### src/rtl/noc_pkg.sv
// Shared constants and types for the NoC virtual-channel input port.
package noc_pkg;

  localparam int unsigned NOC_DATA_W = 16;
  localparam int unsigned NOC_DEPTH  = 5;
  localparam int unsigned NOC_NUM_VC = 2;

  typedef logic [NOC_DATA_W-1:0] flit_t;

  // VC index width; a single VC still needs one bit of index.
  function automatic int unsigned vc_width(input int unsigned num_vc);
    return (num_vc > 1) ? $clog2(num_vc) : 1;
  endfunction

endpackage

### src/rtl/noc_vc_fifo.sv
// Single virtual-channel circular FIFO with combinational head output.
module noc_vc_fifo #(
  parameter int unsigned DATA_W = 16,
  parameter int unsigned DEPTH  = 5,
  localparam int unsigned CNT_W = $clog2(DEPTH + 1)
) (
  input  logic              clk,
  input  logic              rst,
  input  logic              push_i,
  input  logic              pop_i,
  input  logic [DATA_W-1:0] data_i,
  output logic [DATA_W-1:0] data_o,
  output logic              full_o,
  output logic              empty_o,
  output logic [CNT_W-1:0]  count_o
);

  localparam int unsigned PTR_W = $clog2(DEPTH);

  logic [DATA_W-1:0] mem_q [DEPTH];
  logic [PTR_W-1:0]  rd_q, rd_d, wr_q, wr_d;
  logic [CNT_W-1:0]  cnt_q, cnt_d;
  logic              push_ok, pop_ok;

  assign full_o  = (cnt_q == CNT_W'(DEPTH));
  assign empty_o = (cnt_q == '0);
  assign count_o = cnt_q;
  assign data_o  = mem_q[rd_q];

  // A pop frees the slot the push is about to overwrite when full.
  assign pop_ok  = pop_i & ~empty_o;
  assign push_ok = push_i & (~full_o | pop_ok);

  always_comb begin
    rd_d  = rd_q;
    wr_d  = wr_q;
    cnt_d = cnt_q;
    if (pop_ok) begin
      rd_d = (rd_q == PTR_W'(DEPTH - 1)) ? '0 : rd_q + PTR_W'(1);
    end
    if (push_ok) begin
      wr_d = (wr_q == PTR_W'(DEPTH - 1)) ? '0 : wr_q + PTR_W'(1);
    end
    unique case ({push_ok, pop_ok})
      2'b10:   cnt_d = cnt_q + CNT_W'(1);
      2'b01:   cnt_d = cnt_q - CNT_W'(1);
      default: cnt_d = cnt_q;
    endcase
  end

  always_ff @(posedge clk) begin
    if (rst) begin
      rd_q  <= '0;
      wr_q  <= '0;
      cnt_q <= '0;
    end else begin
      rd_q  <= rd_d;
      wr_q  <= wr_d;
      cnt_q <= cnt_d;
    end
  end

  always_ff @(posedge clk) begin
    if (push_ok) begin
      mem_q[wr_q] <= data_i;
    end
  end

endmodule

### src/rtl/noc_vc_input_port.sv
// NoC input port: per-VC FIFOs, round-robin output grant and credit return.
// Define NOC_INPORT_ERR_EN to enable the sticky protocol-error flag err_o.
module noc_vc_input_port
  import noc_pkg::*;
#(
  parameter int unsigned DATA_W = NOC_DATA_W,
  parameter int unsigned DEPTH  = NOC_DEPTH,
  parameter int unsigned NUM_VC = NOC_NUM_VC,
  localparam int unsigned VC_W  = vc_width(NUM_VC)
) (
  input  logic              clk,
  input  logic              rst,
  input  logic [DATA_W-1:0] data_i,
  input  logic [VC_W-1:0]   vc_i,
  input  logic              write_en,
  input  logic              shift,
  output logic [DATA_W-1:0] data_o,
  output logic [VC_W-1:0]   vc_o,
  output logic              read_valid_o,
  output logic [NUM_VC-1:0] credit_o,
  output logic [NUM_VC-1:0] full_o,
  output logic              err_o
);

  localparam int unsigned CNT_W = $clog2(DEPTH + 1);

  logic [DATA_W-1:0] head [NUM_VC];
  logic [CNT_W-1:0]  cnt  [NUM_VC];
  logic [NUM_VC-1:0] fifo_full, fifo_empty, push_vc, pop_vc;
  logic [VC_W-1:0]   gnt, gnt_q, rr_q, rr_d;
  logic [NUM_VC-1:0] credit_q;
  logic              lock_q, valid, pop, push_ok, vc_ok, found;

  assign valid = ~&fifo_empty;
  assign vc_ok = (32'(vc_i) < NUM_VC);
  assign pop   = shift & valid & ~rst;
  assign push_ok = write_en & ~rst & vc_ok &
                   (~fifo_full[vc_i] | (pop & (gnt == vc_i)));

  // A presented, unpopped flit locks the grant; otherwise search from rr_q.
  always_comb begin
    gnt   = gnt_q;
    found = 1'b0;
    if (!lock_q) begin
      gnt = '0;
      for (int unsigned i = 0; i < NUM_VC; i++) begin
        if (!found && !fifo_empty[VC_W'((32'(rr_q) + i) % NUM_VC)]) begin
          gnt   = VC_W'((32'(rr_q) + i) % NUM_VC);
          found = 1'b1;
        end
      end
    end
  end

  always_comb begin
    rr_d = rr_q;
    if (pop) begin
      rr_d = (gnt == VC_W'(NUM_VC - 1)) ? '0 : gnt + VC_W'(1);
    end
  end

  always_ff @(posedge clk) begin
    if (rst) begin
      gnt_q    <= '0;
      rr_q     <= '0;
      lock_q   <= 1'b0;
      credit_q <= '0;
    end else begin
      gnt_q    <= gnt;
      rr_q     <= rr_d;
      lock_q   <= valid & ~shift;
      credit_q <= pop_vc;
    end
  end

  for (genvar v = 0; v < NUM_VC; v++) begin : g_vc
    assign push_vc[v] = push_ok & (vc_i == VC_W'(v));
    assign pop_vc[v]  = pop & (gnt == VC_W'(v));
    assign full_o[v]  = (cnt[v] == CNT_W'(DEPTH));

    noc_vc_fifo #(
      .DATA_W (DATA_W),
      .DEPTH  (DEPTH)
    ) u_fifo (
      .clk     (clk),
      .rst     (rst),
      .push_i  (push_vc[v]),
      .pop_i   (pop_vc[v]),
      .data_i  (data_i),
      .data_o  (head[v]),
      .full_o  (fifo_full[v]),
      .empty_o (fifo_empty[v]),
      .count_o (cnt[v])
    );
  end

  assign data_o       = valid ? head[gnt] : '0;
  assign vc_o         = valid ? gnt : '0;
  assign read_valid_o = valid;
  assign credit_o     = credit_q;

`ifdef NOC_INPORT_ERR_EN
  logic err_q;

  always_ff @(posedge clk) begin
    if (rst) begin
      err_q <= 1'b0;
    end else if ((write_en & ~push_ok) | (shift & ~valid)) begin
      err_q <= 1'b1;
    end
  end

  assign err_o = err_q;
`else
  assign err_o = 1'b0;
`endif

endmodule

### config.mk
export PLATFORM = ihp-sg13g2
export DESIGN_NAME = noc_vc_input_port
export DESIGN_NICKNAME = d
export VERILOG_FILES = /design/src/rtl/noc_pkg.sv /design/src/rtl/noc_vc_fifo.sv /design/src/rtl/noc_vc_input_port.sv
export SDC_FILE = /design/constraint.sdc
export NUM_CORES = 1
export LEC_CHECK = 0
export ABC_AREA = 1
export BUFFER_PORTS_ARGS = -buffer_cell sg13g2_buf_2
export CELL_PAD_IN_SITES_DETAIL_PLACEMENT = 0
export CELL_PAD_IN_SITES_GLOBAL_PLACEMENT = 2
export CORE_ASPECT_RATIO = 1.1
export CORE_UTILIZATION = 35
export DETAILED_ROUTE_END_ITERATION = 8
export GPL_ROUTABILITY_DRIVEN = 0
export PLACE_DENSITY = 0.81
export SLEW_MARGIN = 20
export SYNTH_ARGS = -nofsm -noshare
export SYNTH_HDL_FRONTEND = slang
export SYNTH_SLANG_ARGS = --single-unit
### constraint.sdc
create_clock -name clk -period 1.6 [get_ports clk]
set_clock_uncertainty 0.15 [all_clocks]
set_input_delay 0.08 -clock clk [delete_from_list [all_inputs] [get_ports clk]]
set_output_delay 0.08 -clock clk [all_outputs]
set_load 0.01 [all_outputs]
==> results of run 1 <==
cells in the final DEF (no fill, tap or decap), types with 8 or more instances in the layout:
cell and count:
o21ai_1 205, tiehi 189, dfrbpq_1 181, nand2_1 177
buf_1 100, nand2b_1 95, buf_8 84, inv_1 73
a21oi_1 72, buf_2 60, nand3_1 43, a21oi_2 34
nand2_2 27, dlygate4sd3_1 22, buf_4 19, buf_16 18
nor2_1 11, nor3_1 8, dfrbpq_2 8
power by group:
group | switching (mW) | internal [mW] | total (mW)
logic | 0.772 | 0.849 | 1.62
clock network | 1.49 | 2.97 | 4.46
registers | 0.192 | 7.22 | 7.41
state kept, by name, indices dropped and copies added, names as in the netlist, named ones only:
signal               count
g_vc.u_fifo.wr_q         6
gnt_q                    1
lock_q                   1
credit_o                 2
g_vc.u_fifo.mem_q      160
rr_q                     1
g_vc.u_fifo.count_o      6
g_vc.u_fifo.rd_q         6
what timing repair did:
| item | CTS | global route |
|---|---|---|
| setup endpoints to repair | 18 | 147 |
| pin swaps | 15 | 20 |
| endpoints found under the hold margin | 62 | 0 |
| gates cloned | 0 | 0 |
| setup buffers | 23 | 29 |
| resized for setup | 92 | 103 |
| hold buffers | 22 | 0 |
metrics by stage:
stage | std cells | setup WS, ps | cell area (sq um) | setup TNS, ps | hold WS (ps)
finish | 1467 | 12.0 | 22200 | 0 | 89.1
global route | 1467 | -105 | 22200 | -5100 | 82.0
CTS | 1442 | -35.1 | 21300 | -216 | 70.5
detailed placement | 1345 | 1.84 | 18800 | 0 | 59.2
global placement | 1345 | 48.0 | 18800 | 0 | 61.3
floorplan | 1237 | 181 | 18000 | 0 | -11.3
cell families after synthesis:
kind of cell,count (synthesis),share of synthesized area
and+or+nand+nor,384,0.190
AOI/OAI and AO/OA,313,0.172
DFF,189,0.557
buffers and inverters,155,0.0746
xor gates and xnor gates,6,0.00524
other,2,0.000874
worst paths after layout:
kind,cells past startpoint,slack [ps],endpoint
max,10,10,data_o[0]
min,3,90,g_vc[0].u_fifo.count_o[1]$_SDFFE_PP0P_
max reg2reg,14,30,g_vc[1].u_fifo.mem_q[3][0]$_DFFE_PP_
min reg2reg,2,130,g_vc[0].u_fifo.mem_q[2][9]$_DFFE_PP_
critical path: stages (launching register included):
cell      delay, ps
dfrbpq_2        210
inv_4            60
buf_8            90
buf_8            70
a21oi_2          50
o21ai_1          60
a21oi_2         110
a21oi_2          40
nand2b_2        150
nand2_2          60
buf_8            70
cells in the mapped netlist, drive strengths merged, types with 5 or more instances:
master / n / share of area
xnor2: 5 / 0.0044
o21ai: 205 / 0.11
nand3: 43 / 0.023
nor2: 16 / 0.0079
nand2: 204 / 0.091
nor2b: 6 / 0.0037
dfrbpq: 189 / 0.56
nor3: 10 / 0.0059
nand4: 5 / 0.0033
inv: 79 / 0.027
buf: 76 / 0.048
a21oi: 106 / 0.058
nand2b: 99 / 0.054
layout make-up:
| type | count | area (sq um) | area share |
|---|---|---|---|
| clock inverter | 3 | 16.3 | 0.000735 |
| sequential | 189 | 9270 | 0.418 |
| inverter | 79 | 461 | 0.0207 |
| multi-input combinational | 703 | 6380 | 0.287 |
| clock buffer | 49 | 1500 | 0.0677 |
| timing repair buffer | 254 | 3200 | 0.144 |
| tie | 190 | 1380 | 0.0621 |
routing by layer:
metal	global-route usage	up-vias	routed length [microns]
Metal1	-	4232	-
Metal2	0.163	3300	17700
Metal3	0.112	43	14300
Metal4	0	0	249
Metal5	0	-	0
==> key figures, run 1 <==
Run status
  – Status: finished, violations left
  – Failing checks: max-fanout violations

Floorplan
  – Core Area: 47000 sq um
  – Die W: 243 microns
  – I/O pin count: 44
  – Die Area: 64000 sq um
  – Initial core utilization: 0.353
  – Tap Cells: 0
  – Num rows: 60
  – Die Height: 264 microns

STA
  – RSZ-0062 raised after global routing: true
  – Worst Max-Slew Pin Slew: 282 ps
  – Fin crit share: 0.993
  – Fmax: 0.630 GHz
  – Worst slew margin: 0.887
  – Fin crit period: 1590 ps
  – Hold Fails Final Rpt: 0
  – Max-fanout violation count: 1
  – Endpoints failing setup: 0
  – Slew Viols, Final: 0

Detailed routing
  – Residual DRC: 0
  – Number of vias in the routed layout: 7575
  – Total wire length: 32200 microns
  – TritonRoute pass-1 iters: 4
  – DRT antenna net count: 0
  – Vias per Instance: 5.16
  – Initial DRC Count: 265
  – Wire length per cell: 22.0 microns

Synth
  – Post-synthesis sequential area ratio: 0.557
  – Cells after Synth: 1049
  – Main synth FF type: dfrbpq_1
  – Synthesized area: 16600 sq um
  – Avg Cell Area, Syn: 15.8 sq um
  – Yosys warning total: 1
  – Synth Register Bits: 189
  – Post-synth cell types: 29

Setup path
  – CP Capture Type: output pin
  – CP Class: register to output pin
  – Critical path peak fanout: 8
  – WP data arrival: 1360 ps
  – Worst R2R Start: g_vc[0].u_fifo.count_o[0]$_SDFFE_PP0P_
  – Startpoint types: register
  – Worst path required time: 1370 ps

GRT
  – Vias in the first global route: 7890
  – Grt total ovfl: 0
  – Largest net degree at the start of global routing: 17
  – Gr usage total: 0.0678
  – Initial antenna violation count: 0
  – First-pass GRT wire length: 50500 microns

Final layout
  – Number of antenna diodes: 0
  – Fillers: 2859
  – Final #Nets: 1487
  – Layout area overhead: 33.7%
  – Final core utilization: 0.472
  – Share of layout cells above drive strength 1: 0.185

Clock tree
  – Clk pin slew, worst setup/hold paths: 30 ps
  – Cts bufs inserted: 49
  – CTS Root Cell: buf_8
  – H-tree levels: 5
  – CTS tree: built
  – Latest clock arrival within the worst-skew pair: 370 ps
  – Clock tree buffer depth: 3
  – CTS sink count: 189

Pwr
  – Pwr/cell area: 608 nW/um^2
  – Peak supply drop: 37.8 mV
  – Leakage: 1670 nW
  – Overall power: 13.5 mW

Placement
  – DP Wirelength: 23800 microns
  – I/O Buffers: 42

Run
  – Max_cap viols: 0

Hold path
  – Hold Startpoint: rst
  – Hold Path Class: input port to register
Note: power is estimated with default switching activity, not from simulation.
==> inputs of run 2 (changes only) <==
--- a/config.mk
+++ b/config.mk
@@ -5,15 +5,15 @@
 export SDC_FILE = /design/constraint.sdc
 export NUM_CORES = 1
 export LEC_CHECK = 0
-export ABC_AREA = 1
 export BUFFER_PORTS_ARGS = -buffer_cell sg13g2_buf_2
 export CELL_PAD_IN_SITES_DETAIL_PLACEMENT = 0
 export CELL_PAD_IN_SITES_GLOBAL_PLACEMENT = 2
 export CORE_ASPECT_RATIO = 1.1
+export CORE_MARGIN = 30
 export CORE_UTILIZATION = 35
 export DETAILED_ROUTE_END_ITERATION = 8
 export GPL_ROUTABILITY_DRIVEN = 0
-export PLACE_DENSITY = 0.81
+export PLACE_DENSITY = 0.78
 export SLEW_MARGIN = 20
 export SYNTH_ARGS = -nofsm -noshare
 export SYNTH_HDL_FRONTEND = slang
==> constraint.sdc (replaced) <==
create_clock -name clk -period 1.39 [get_ports clk]
set_clock_uncertainty 0.15 [all_clocks]
set_input_delay 0.0695 -clock clk [delete_from_list [all_inputs] [get_ports clk]]
set_output_delay 0.0695 -clock clk [all_outputs]
set_load 0.01 [all_outputs]
==> run 2 against run 1 <==
Net effect:
- the run ends with max-fanout violations, negative setup slack unresolved
- clock-buffer cell count stayed put
- synthesized cell count is 33% lower
- sequential power is 13% higher
- largest power group unchanged
- critical path type unchanged
- power is 18% higher
- critical endpoint is now data_o[7]
- global-route usage fell by 1.2 points
- die area up 22%
==> key figures, run 2 <==
Run status
  – Status: finished, violations left
  – Failing checks: max-fanout violations, negative setup slack

Synth
  – Most numerous cell in the Yosys netlist: dfrbpq_1
  – Top cells by area, synth: dfrbpq_1 (55%), mux2_1 (18%), mux4_1 (7.3%)
  – Yosys top cell area share: 0.551 (-0.00614)
  – Main synth FF type: dfrbpq_1
  – Synthesized area: 16800 sq um (+1.1%)
  – Cells after Synth: 705 (-33%)
  – Post-synthesis sequential area ratio: 0.551 (-0.00614)
  – Avg Cell Area, Syn: 23.8 sq um (+50%)
  – Post-synth top cells: dfrbpq_1 (189), mux2_1 (165), buf_1 (46)
  – Yosys warning total: 1 (unchanged)
  – Synth area leader: dfrbpq_1
  – Post-synth cell types: 34 (+17%)
  – Synth Register Bits: 189 (unchanged)

Clock tree
  – Latest clock arrival within the worst-skew pair: 370 ps (about the same)
  – Clk pin slew, worst setup/hold paths: 30 ps (about the same)
  – H-tree levels: 5 (unchanged)
  – CTS tree: built
  – CTS sink count: 189 (unchanged)
  – CTS Root Cell: buf_8
  – Cts bufs inserted: 49 (unchanged)
  – Clock tree buffer depth: 3 (unchanged)

Floorplan
  – Die Area: 77900 sq um (+22%)
  – Die W: 269 microns (+11%)
  – Num rows: 60 (unchanged)
  – Tap Cells: 0 (unchanged)
  – Initial core utilization: 0.356 (+0.00229)
  – Die Height: 290 microns (+10%)
  – Core Area: 47200 sq um (+0.46%)
  – I/O pin count: 44 (unchanged)

Setup path
  – CP most frequent cell: buf_2
  – Crit-path cells: buf_2, mux2_1, o21ai_1, buf_2, buf_8, buf_16, nor2_2, a221oi_1, buf_2
  – CP Capture Type: output pin
  – Worst setup endpoint: data_o[7]
  – Startpoint types: register
  – WP data arrival: 1570 ps (+210 ps)
  – R2R cell count: 10 (-4)
  – Worst path required time: 1170 ps (-200 ps)
  – Reg-to-reg endpoint: g_vc[0].u_fifo.mem_q[1][3]$_DFFE_PP_
  – Worst R2R Start: lock_q$_SDFF_PP0_
  – Crit path from: lock_q$_SDFF_PP0_
  – CP Class: register to output pin
  – Critical-path top delay cell: dfrbpq_2
  – Reg2reg setup slack: -290 ps (-320 ps)
  – Critical path peak fanout: 5 (-3)
  – Largest stage delay, worst path: 200 ps (about the same)

STA
  – Hold Fails Final Rpt: 0 (unchanged)
  – Endpoints failing setup: 195 (+195)
  – Final WS setup: -396 ps (-408 ps)
  – Fin crit period: 1790 ps
  – Max-fanout violation count: 1 (unchanged)
  – Fin crit share: 1.28
  – Worst slew margin: 0.885 (-0.00263)
  – WHS: 33.8 ps (-55.3 ps)
  – Worst Max-Slew Pin Slew: 289 ps (+6.60 ps)
  – Fmax: 0.560 GHz
  – RSZ-0062 raised after global routing: true
  – Slew Viols, Final: 0 (unchanged)

Placement
  – DP Wirelength: 24200 microns (+2.0%)
  – Pre-CTS setup slack: -248 ps (-250 ps)
  – I/O Buffers: 42 (unchanged)
  – Placed inst area: 19300 sq um (+2.5%)

GRT
  – Gr usage total: 0.0554 (-0.0123)
  – Largest net degree at the start of global routing: 17 (unchanged)
  – First-pass GRT wire length: 49100 microns (-2.7%)
  – Initial antenna violation count: 0 (unchanged)
  – Vias in the first global route: 6807 (-14%)
  – Grt total ovfl: 0 (unchanged)

Final layout
  – Share of layout cells above drive strength 1: 0.218 (+0.0324)
  – Highest-count cells in the layout ignoring fill and taps: tiehi (189), dfrbpq_1 (180), mux2_1 (165)
  – Commonest non-fill, non-tap cell in the layout: tiehi
  – Max reg flops: 160 (unchanged)
  – Final #Nets: 1140 (-23%)
  – Largest Register: g_vc.u_fifo.mem_q
  – Layout area overhead: 35.4%
  – Final Cell Area: 22700 sq um (+2.4%)
  – Fillers: 2608 (-8.8%)
  – Number of antenna diodes: 0 (unchanged)

Run
  – Max_cap viols: 0 (unchanged)

Detailed routing
  – DR WL Metal3: 13900 microns (-2.6%)
  – DRT antenna net count: 0 (unchanged)
  – Metal4 wire length: 403 microns (+62%)
  – Residual DRC: 0 (unchanged)
  – Wl on Metal2: 18500 microns (+4.8%)
  – Total wire length: 32800 microns (+2.0%)
  – TritonRoute pass-1 iters: 4 (unchanged)
  – Number of vias in the routed layout: 6351 (-16%)
  – Wire length per cell: 29.3 microns (+34%)
  – Vias per Instance: 5.67 (+9.8%)
  – Initial DRC Count: 227 (-14%)

Pwr
  – Peak supply drop: 16.7 mV (-56%)
  – Pwr/cell area: 698 nW/um^2 (+15%)
  – Overall power: 15.9 mW (+18%)
  – Leakage: 1720 nW (+2.6%)

Hold path
  – Hold Path Class: input port to register
[run 2: logic make-up after synthesis]
group	share of synthesized area
AO/OA/AOI/OAI	0.0580
XOR/XNOR	0.00259
buffers and inverters	0.0608
flip-flops	0.551
multiplexers	0.251
other	0.000864
AND/OR/NAND/NOR	0.0759
[run 2: worst min-delay path by stage]
| stage | start | end | slack (ps) | cells past startpoint |
|---|---|---|---|---|
| after global placement | data_i[2] | g_vc[1].u_fifo.mem_q[4][2]$_DFFE_PP_ | 130 | 2 |
| after global routing | rst | g_vc[1].u_fifo.count_o[0]$_SDFFE_PP0P_ | 30 | 5 |
| after floorplan | shift | lock_q$_SDFF_PP0_ | -20 | 1 |
| after detailed placement | data_i[2] | g_vc[1].u_fifo.mem_q[4][2]$_DFFE_PP_ | 130 | 2 |
| after CTS | rst | g_vc[1].u_fifo.count_o[0]$_SDFFE_PP0P_ | 9 | 5 |
| final | rst | g_vc[1].u_fifo.count_o[0]$_SDFFE_PP0P_ | 30 | 5 |
[run 2: timing repair]
action                                 4_1_cts  5_1_grt
setup buffers                               46       23
setup endpoints to repair                  200      206
hold buffers                                22        0
pin swaps                                   48       37
resized for setup                          106       64
endpoints found under the hold margin      166        0
[run 2: power by group]
group          switching, mW  total, mW  internal [mW]
Sequential             0.210       8.35           8.14
Clock                   1.68       5.10           3.42
Combinational           1.01       2.43           1.42
[run 2: critical path, delay by kind of cell, from the launching register on]
family	cells	cell delay, ps
AO/OA/AOI/OAI	2	290
multiplexers	1	170
buffers and inverters	5	510
AND/OR/NAND/NOR	1	20
flip-flops	1	200
[run 2: cell type report]
cell class                 instances  area (sq um)  share of cell area
sequential                       189          9280               0.408
multi-input combinational        416          6650               0.292
timing repair buffer             258          3840               0.169
clock buffer                      49          1500              0.0661
tie                              190          1380              0.0606
inverter                          15          88.9             0.00391
clock inverter                     3          16.3            0.000718
[run 2: routing by layer]
layer,part of all wire,up-vias,global-route usage
Metal2,0.56,2874,0.138
Metal4,0.012,0,0
Metal5,0,-,0
Metal1,-,3395,-
Metal3,0.42,82,0.0887
[run 2: metrics by stage]
| stage | std cells | util | TNS, ps |
|---|---|---|---|
| final | 1120 | 0.481 | -42820 |
| after global routing | 1120 | 0.481 | -62900 |
| after CTS | 1108 | 0.472 | -45530 |
| after detailed placement | 997 | 0.408 | -27580 |
| after global placement | 997 | 0.408 | -28540 |
| after floorplan | 893 | - | -10210 |
==> inputs of run 3 (changes only) <==
--- a/config.mk
+++ b/config.mk
@@ -13,7 +13,8 @@
 export CORE_UTILIZATION = 35
 export DETAILED_ROUTE_END_ITERATION = 8
 export GPL_ROUTABILITY_DRIVEN = 0
-export PLACE_DENSITY = 0.78
+export PLACE_DENSITY = 0.75
+export SKIP_LAST_GASP = 1
 export SLEW_MARGIN = 20
 export SYNTH_ARGS = -nofsm -noshare
 export SYNTH_HDL_FRONTEND = slang
==> constraint.sdc (replaced) <==
create_clock -name clk -period 2 [get_ports clk]
set_clock_uncertainty 0.15 [all_clocks]
set_input_delay 0.1 -clock clk [delete_from_list [all_inputs] [get_ports clk]]
set_output_delay 0.1 -clock clk [all_outputs]
set_load 0.01 [all_outputs]
==> run 3 against run 2 <==
Net effect:
- the run ends with max-fanout violations unresolved
- combinational power down 48%
- first-iteration DRC count down 22%
- die area unchanged
- sequential power down 30%
- non-clock buffer count down 90
- design area down 9.9%
- critical path depth down 2
- worst setup slack better by 510 ps
- critical path type unchanged
- largest power group unchanged
==> key figures, run 3 (synthesis gave the netlist of run 2 again) <==
Final layout
  – Largest Register: g_vc.u_fifo.mem_q
  – Layout area overhead: 22.0%
  – Commonest non-fill, non-tap cell in the layout: tiehi
  – Share of layout cells above drive strength 1: 0.132 (-0.0858)
  – Number of antenna diodes: 0 (unchanged)
  – Fillers: 2773 (+6.3%)
  – Max reg flops: 160 (unchanged)
  – Sequential cell area: 9270 sq um (about the same)
  – Multi-input logic area: 6510 sq um (-2.0%)
  – Highest-count cells in the layout ignoring fill and taps: tiehi (189), dfrbpq_1 (182), mux2_1 (165)
  – Final #Nets: 1050 (-7.9%)

Clock tree
  – H-tree levels: 5 (unchanged)
  – CTS sink count: 189 (unchanged)
  – Cts bufs inserted: 49 (unchanged)
  – CTS tree: built
  – Clk pin slew, worst setup/hold paths: 30 ps (about the same)
  – Clock tree buffer depth: 3 (unchanged)
  – Latest clock arrival within the worst-skew pair: 370 ps (about the same)
  – CTS Root Cell: buf_8

Floorplan
  – Num rows: 60 (unchanged)
  – Core Area: 47200 sq um (unchanged)
  – I/O pin count: 44 (unchanged)
  – Tap Cells: 0 (unchanged)
  – Die W: 269 microns (unchanged)
  – Die Height: 290 microns (unchanged)
  – Die Area: 77900 sq um (unchanged)
  – Initial core utilization: 0.356 (unchanged)

Setup path
  – CP Class: register to output pin
  – Worst R2R Start: g_vc[1].u_fifo.count_o[0]$_SDFFE_PP0P_
  – WP data arrival: 1630 ps (+60 ps)
  – Reg-to-reg endpoint: g_vc[0].u_fifo.mem_q[2][6]$_DFFE_PP_
  – Critical path peak fanout: 8 (+3)
  – Worst path required time: 1750 ps (+580 ps)
  – CP Capture Type: output pin
  – Reg2reg setup slack: 160 ps (+450 ps)
  – R2R cell count: 9 (-1)
  – Startpoint types: register

Detailed routing
  – Residual DRC: 0 (unchanged)
  – Vias per Instance: 5.86 (+3.3%)
  – DRT antenna net count: 0 (unchanged)
  – Number of vias in the routed layout: 6036 (-5.0%)
  – Wire length per cell: 29.5 microns (+0.75%)
  – DR WL Metal3: 13500 microns (-3.3%)
  – Total wire length: 30400 microns (-7.3%)
  – Wl on Metal2: 16600 microns (-10%)
  – TritonRoute pass-1 iters: 6 (+2)
  – Initial DRC Count: 178 (-22%)
  – Metal4 wire length: 307 microns (-24%)

STA
  – Fin crit period: 1880 ps
  – Slew Viols, Final: 0 (unchanged)
  – Fin crit share: 0.942
  – Max-fanout violation count: 1 (unchanged)
  – Endpoints failing setup: 0 (-100%)
  – Setup Total Neg Slack: 0 ps (+42820 ps)
  – Worst slew margin: 0.861 (-0.0237)
  – RSZ-0062 raised after global routing: true
  – Hold Fails Final Rpt: 0 (unchanged)
  – Worst Max-Slew Pin Slew: 348 ps (+59.4 ps)
  – Fmax: 0.531 GHz

Hold path
  – Hold Startpoint: data_i[0]
  – Endpoint of the worst hold path: g_vc[0].u_fifo.mem_q[1][0]$_DFFE_PP_
  – Hold Path Class: input port to register
  – Hold Crit Depth: 3 (-2)

Placement
  – DP Wirelength: 22800 microns (-6.0%)
  – I/O Buffers: 42 (unchanged)

Pwr
  – Leakage: 1800 nW (+4.8%)
  – Pwr/cell area: 518 nW/um^2 (-26%)
  – Peak supply drop: 8.53 mV (-49%)
  – Overall power: 10.6 mW (-33%)

Run
  – Max_cap viols: 0 (unchanged)

Run status
  – Status: finished, violations left
  – Failing checks: max-fanout violations

GRT
  – Initial antenna violation count: 0 (unchanged)
  – Gr usage total: 0.0524 (-0.00299)
  – Grt total ovfl: 0 (unchanged)
  – Largest net degree at the start of global routing: 17 (unchanged)
  – Vias in the first global route: 6646 (-2.4%)
  – First-pass GRT wire length: 47000 microns (-4.4%)
==> run 3: cell types whose count changed in the layout (fill, tap and decap cells not counted), sizes merged <==
| cell | delta |
|---|---|
| dlygate4sd2 | -1 |
| buf | -89 |
==> run 3: how the worst max path moves through the flow <==
stage / from / endpoint / slack (ps) / cells past startpoint
6_report: lock_q$_SDFF_PP0_ / data_o[8] / 120 / 7
5_1_grt: lock_q$_SDFF_PP0_ / data_o[6] / -20 / 7
4_1_cts: lock_q$_SDFF_PP0_ / data_o[8] / -2 / 7
3_5_place_dp: g_vc[0].u_fifo.count_o[2]$_SDFFE_PP0P_ / g_vc[1].u_fifo.mem_q[1][11]$_DFFE_PP_ / -50 / 6
3_3_place_gp: g_vc[0].u_fifo.count_o[2]$_SDFFE_PP0P_ / g_vc[1].u_fifo.mem_q[1][8]$_DFFE_PP_ / -30 / 6
2_1_floorplan: g_vc[1].u_fifo.count_o[0]$_SDFFE_PP0P_ / g_vc[1].u_fifo.mem_q[3][10]$_DFFE_PP_ / 450 / 11
==> run 3: layout make-up <==
type	instances	area share
Multi-Input combinational cell	416	0.318
Timing Repair Buffer	168	0.0845
Clock inverter	3	0.000797
Clock buffer	49	0.0734
Tie cell	190	0.0673
Inverter	15	0.00398
Sequential cell	189	0.452
==> run 3: timing repair <==
| action | in CTS | in global routing |
|---|---|---|
| gates resized for setup | 8 | 11 |
| hold buffers | 21 | 0 |
| pin swaps | 5 | 8 |
| setup buffers | 5 | 8 |
| setup endpoints to repair | 33 | 57 |
| endpoints found under the hold margin | 149 | 0 |
==> run 3: report_power, final <==
part	internal [mW]	switching [mW]	total (mW)
sequential	5.66	0.149	5.81
clock	2.38	1.17	3.55
combinational	0.671	0.594	1.27
total	8.71	1.92	10.6
==> run 3: routing by layer <==
metal   part of all wire  up-vias  GRT usage
Metal5           0.00030        -          0
Metal4             0.010        2          0
Metal3              0.44       67     0.0854
Metal2              0.55     2749      0.129
Metal1                 -     3218          -
==> run 3: worst max-delay path: stages, from the launching register on <==
cell      delay [ps]
dfrbpq_1         250
nor2b_1          180
a221oi_1          90
buf_2            110
buf_4            100
buf_8             90
a221oi_1         270
buf_2            170
==> run 3: per-stage QoR <==
stage	hold slack [ps]	std cells	area (sq um)	util	worst slack [ps]
final	152	1030	20500	0.434	116
after global routing	123	1030	20500	0.434	-16.1
after CTS	130	1022	20400	0.431	-2.48
after detailed placement	110	944	18400	0.390	-48.7
after global placement	115	944	18400	0.390	-28.6
after floorplan	8.72	893	18200	-	451
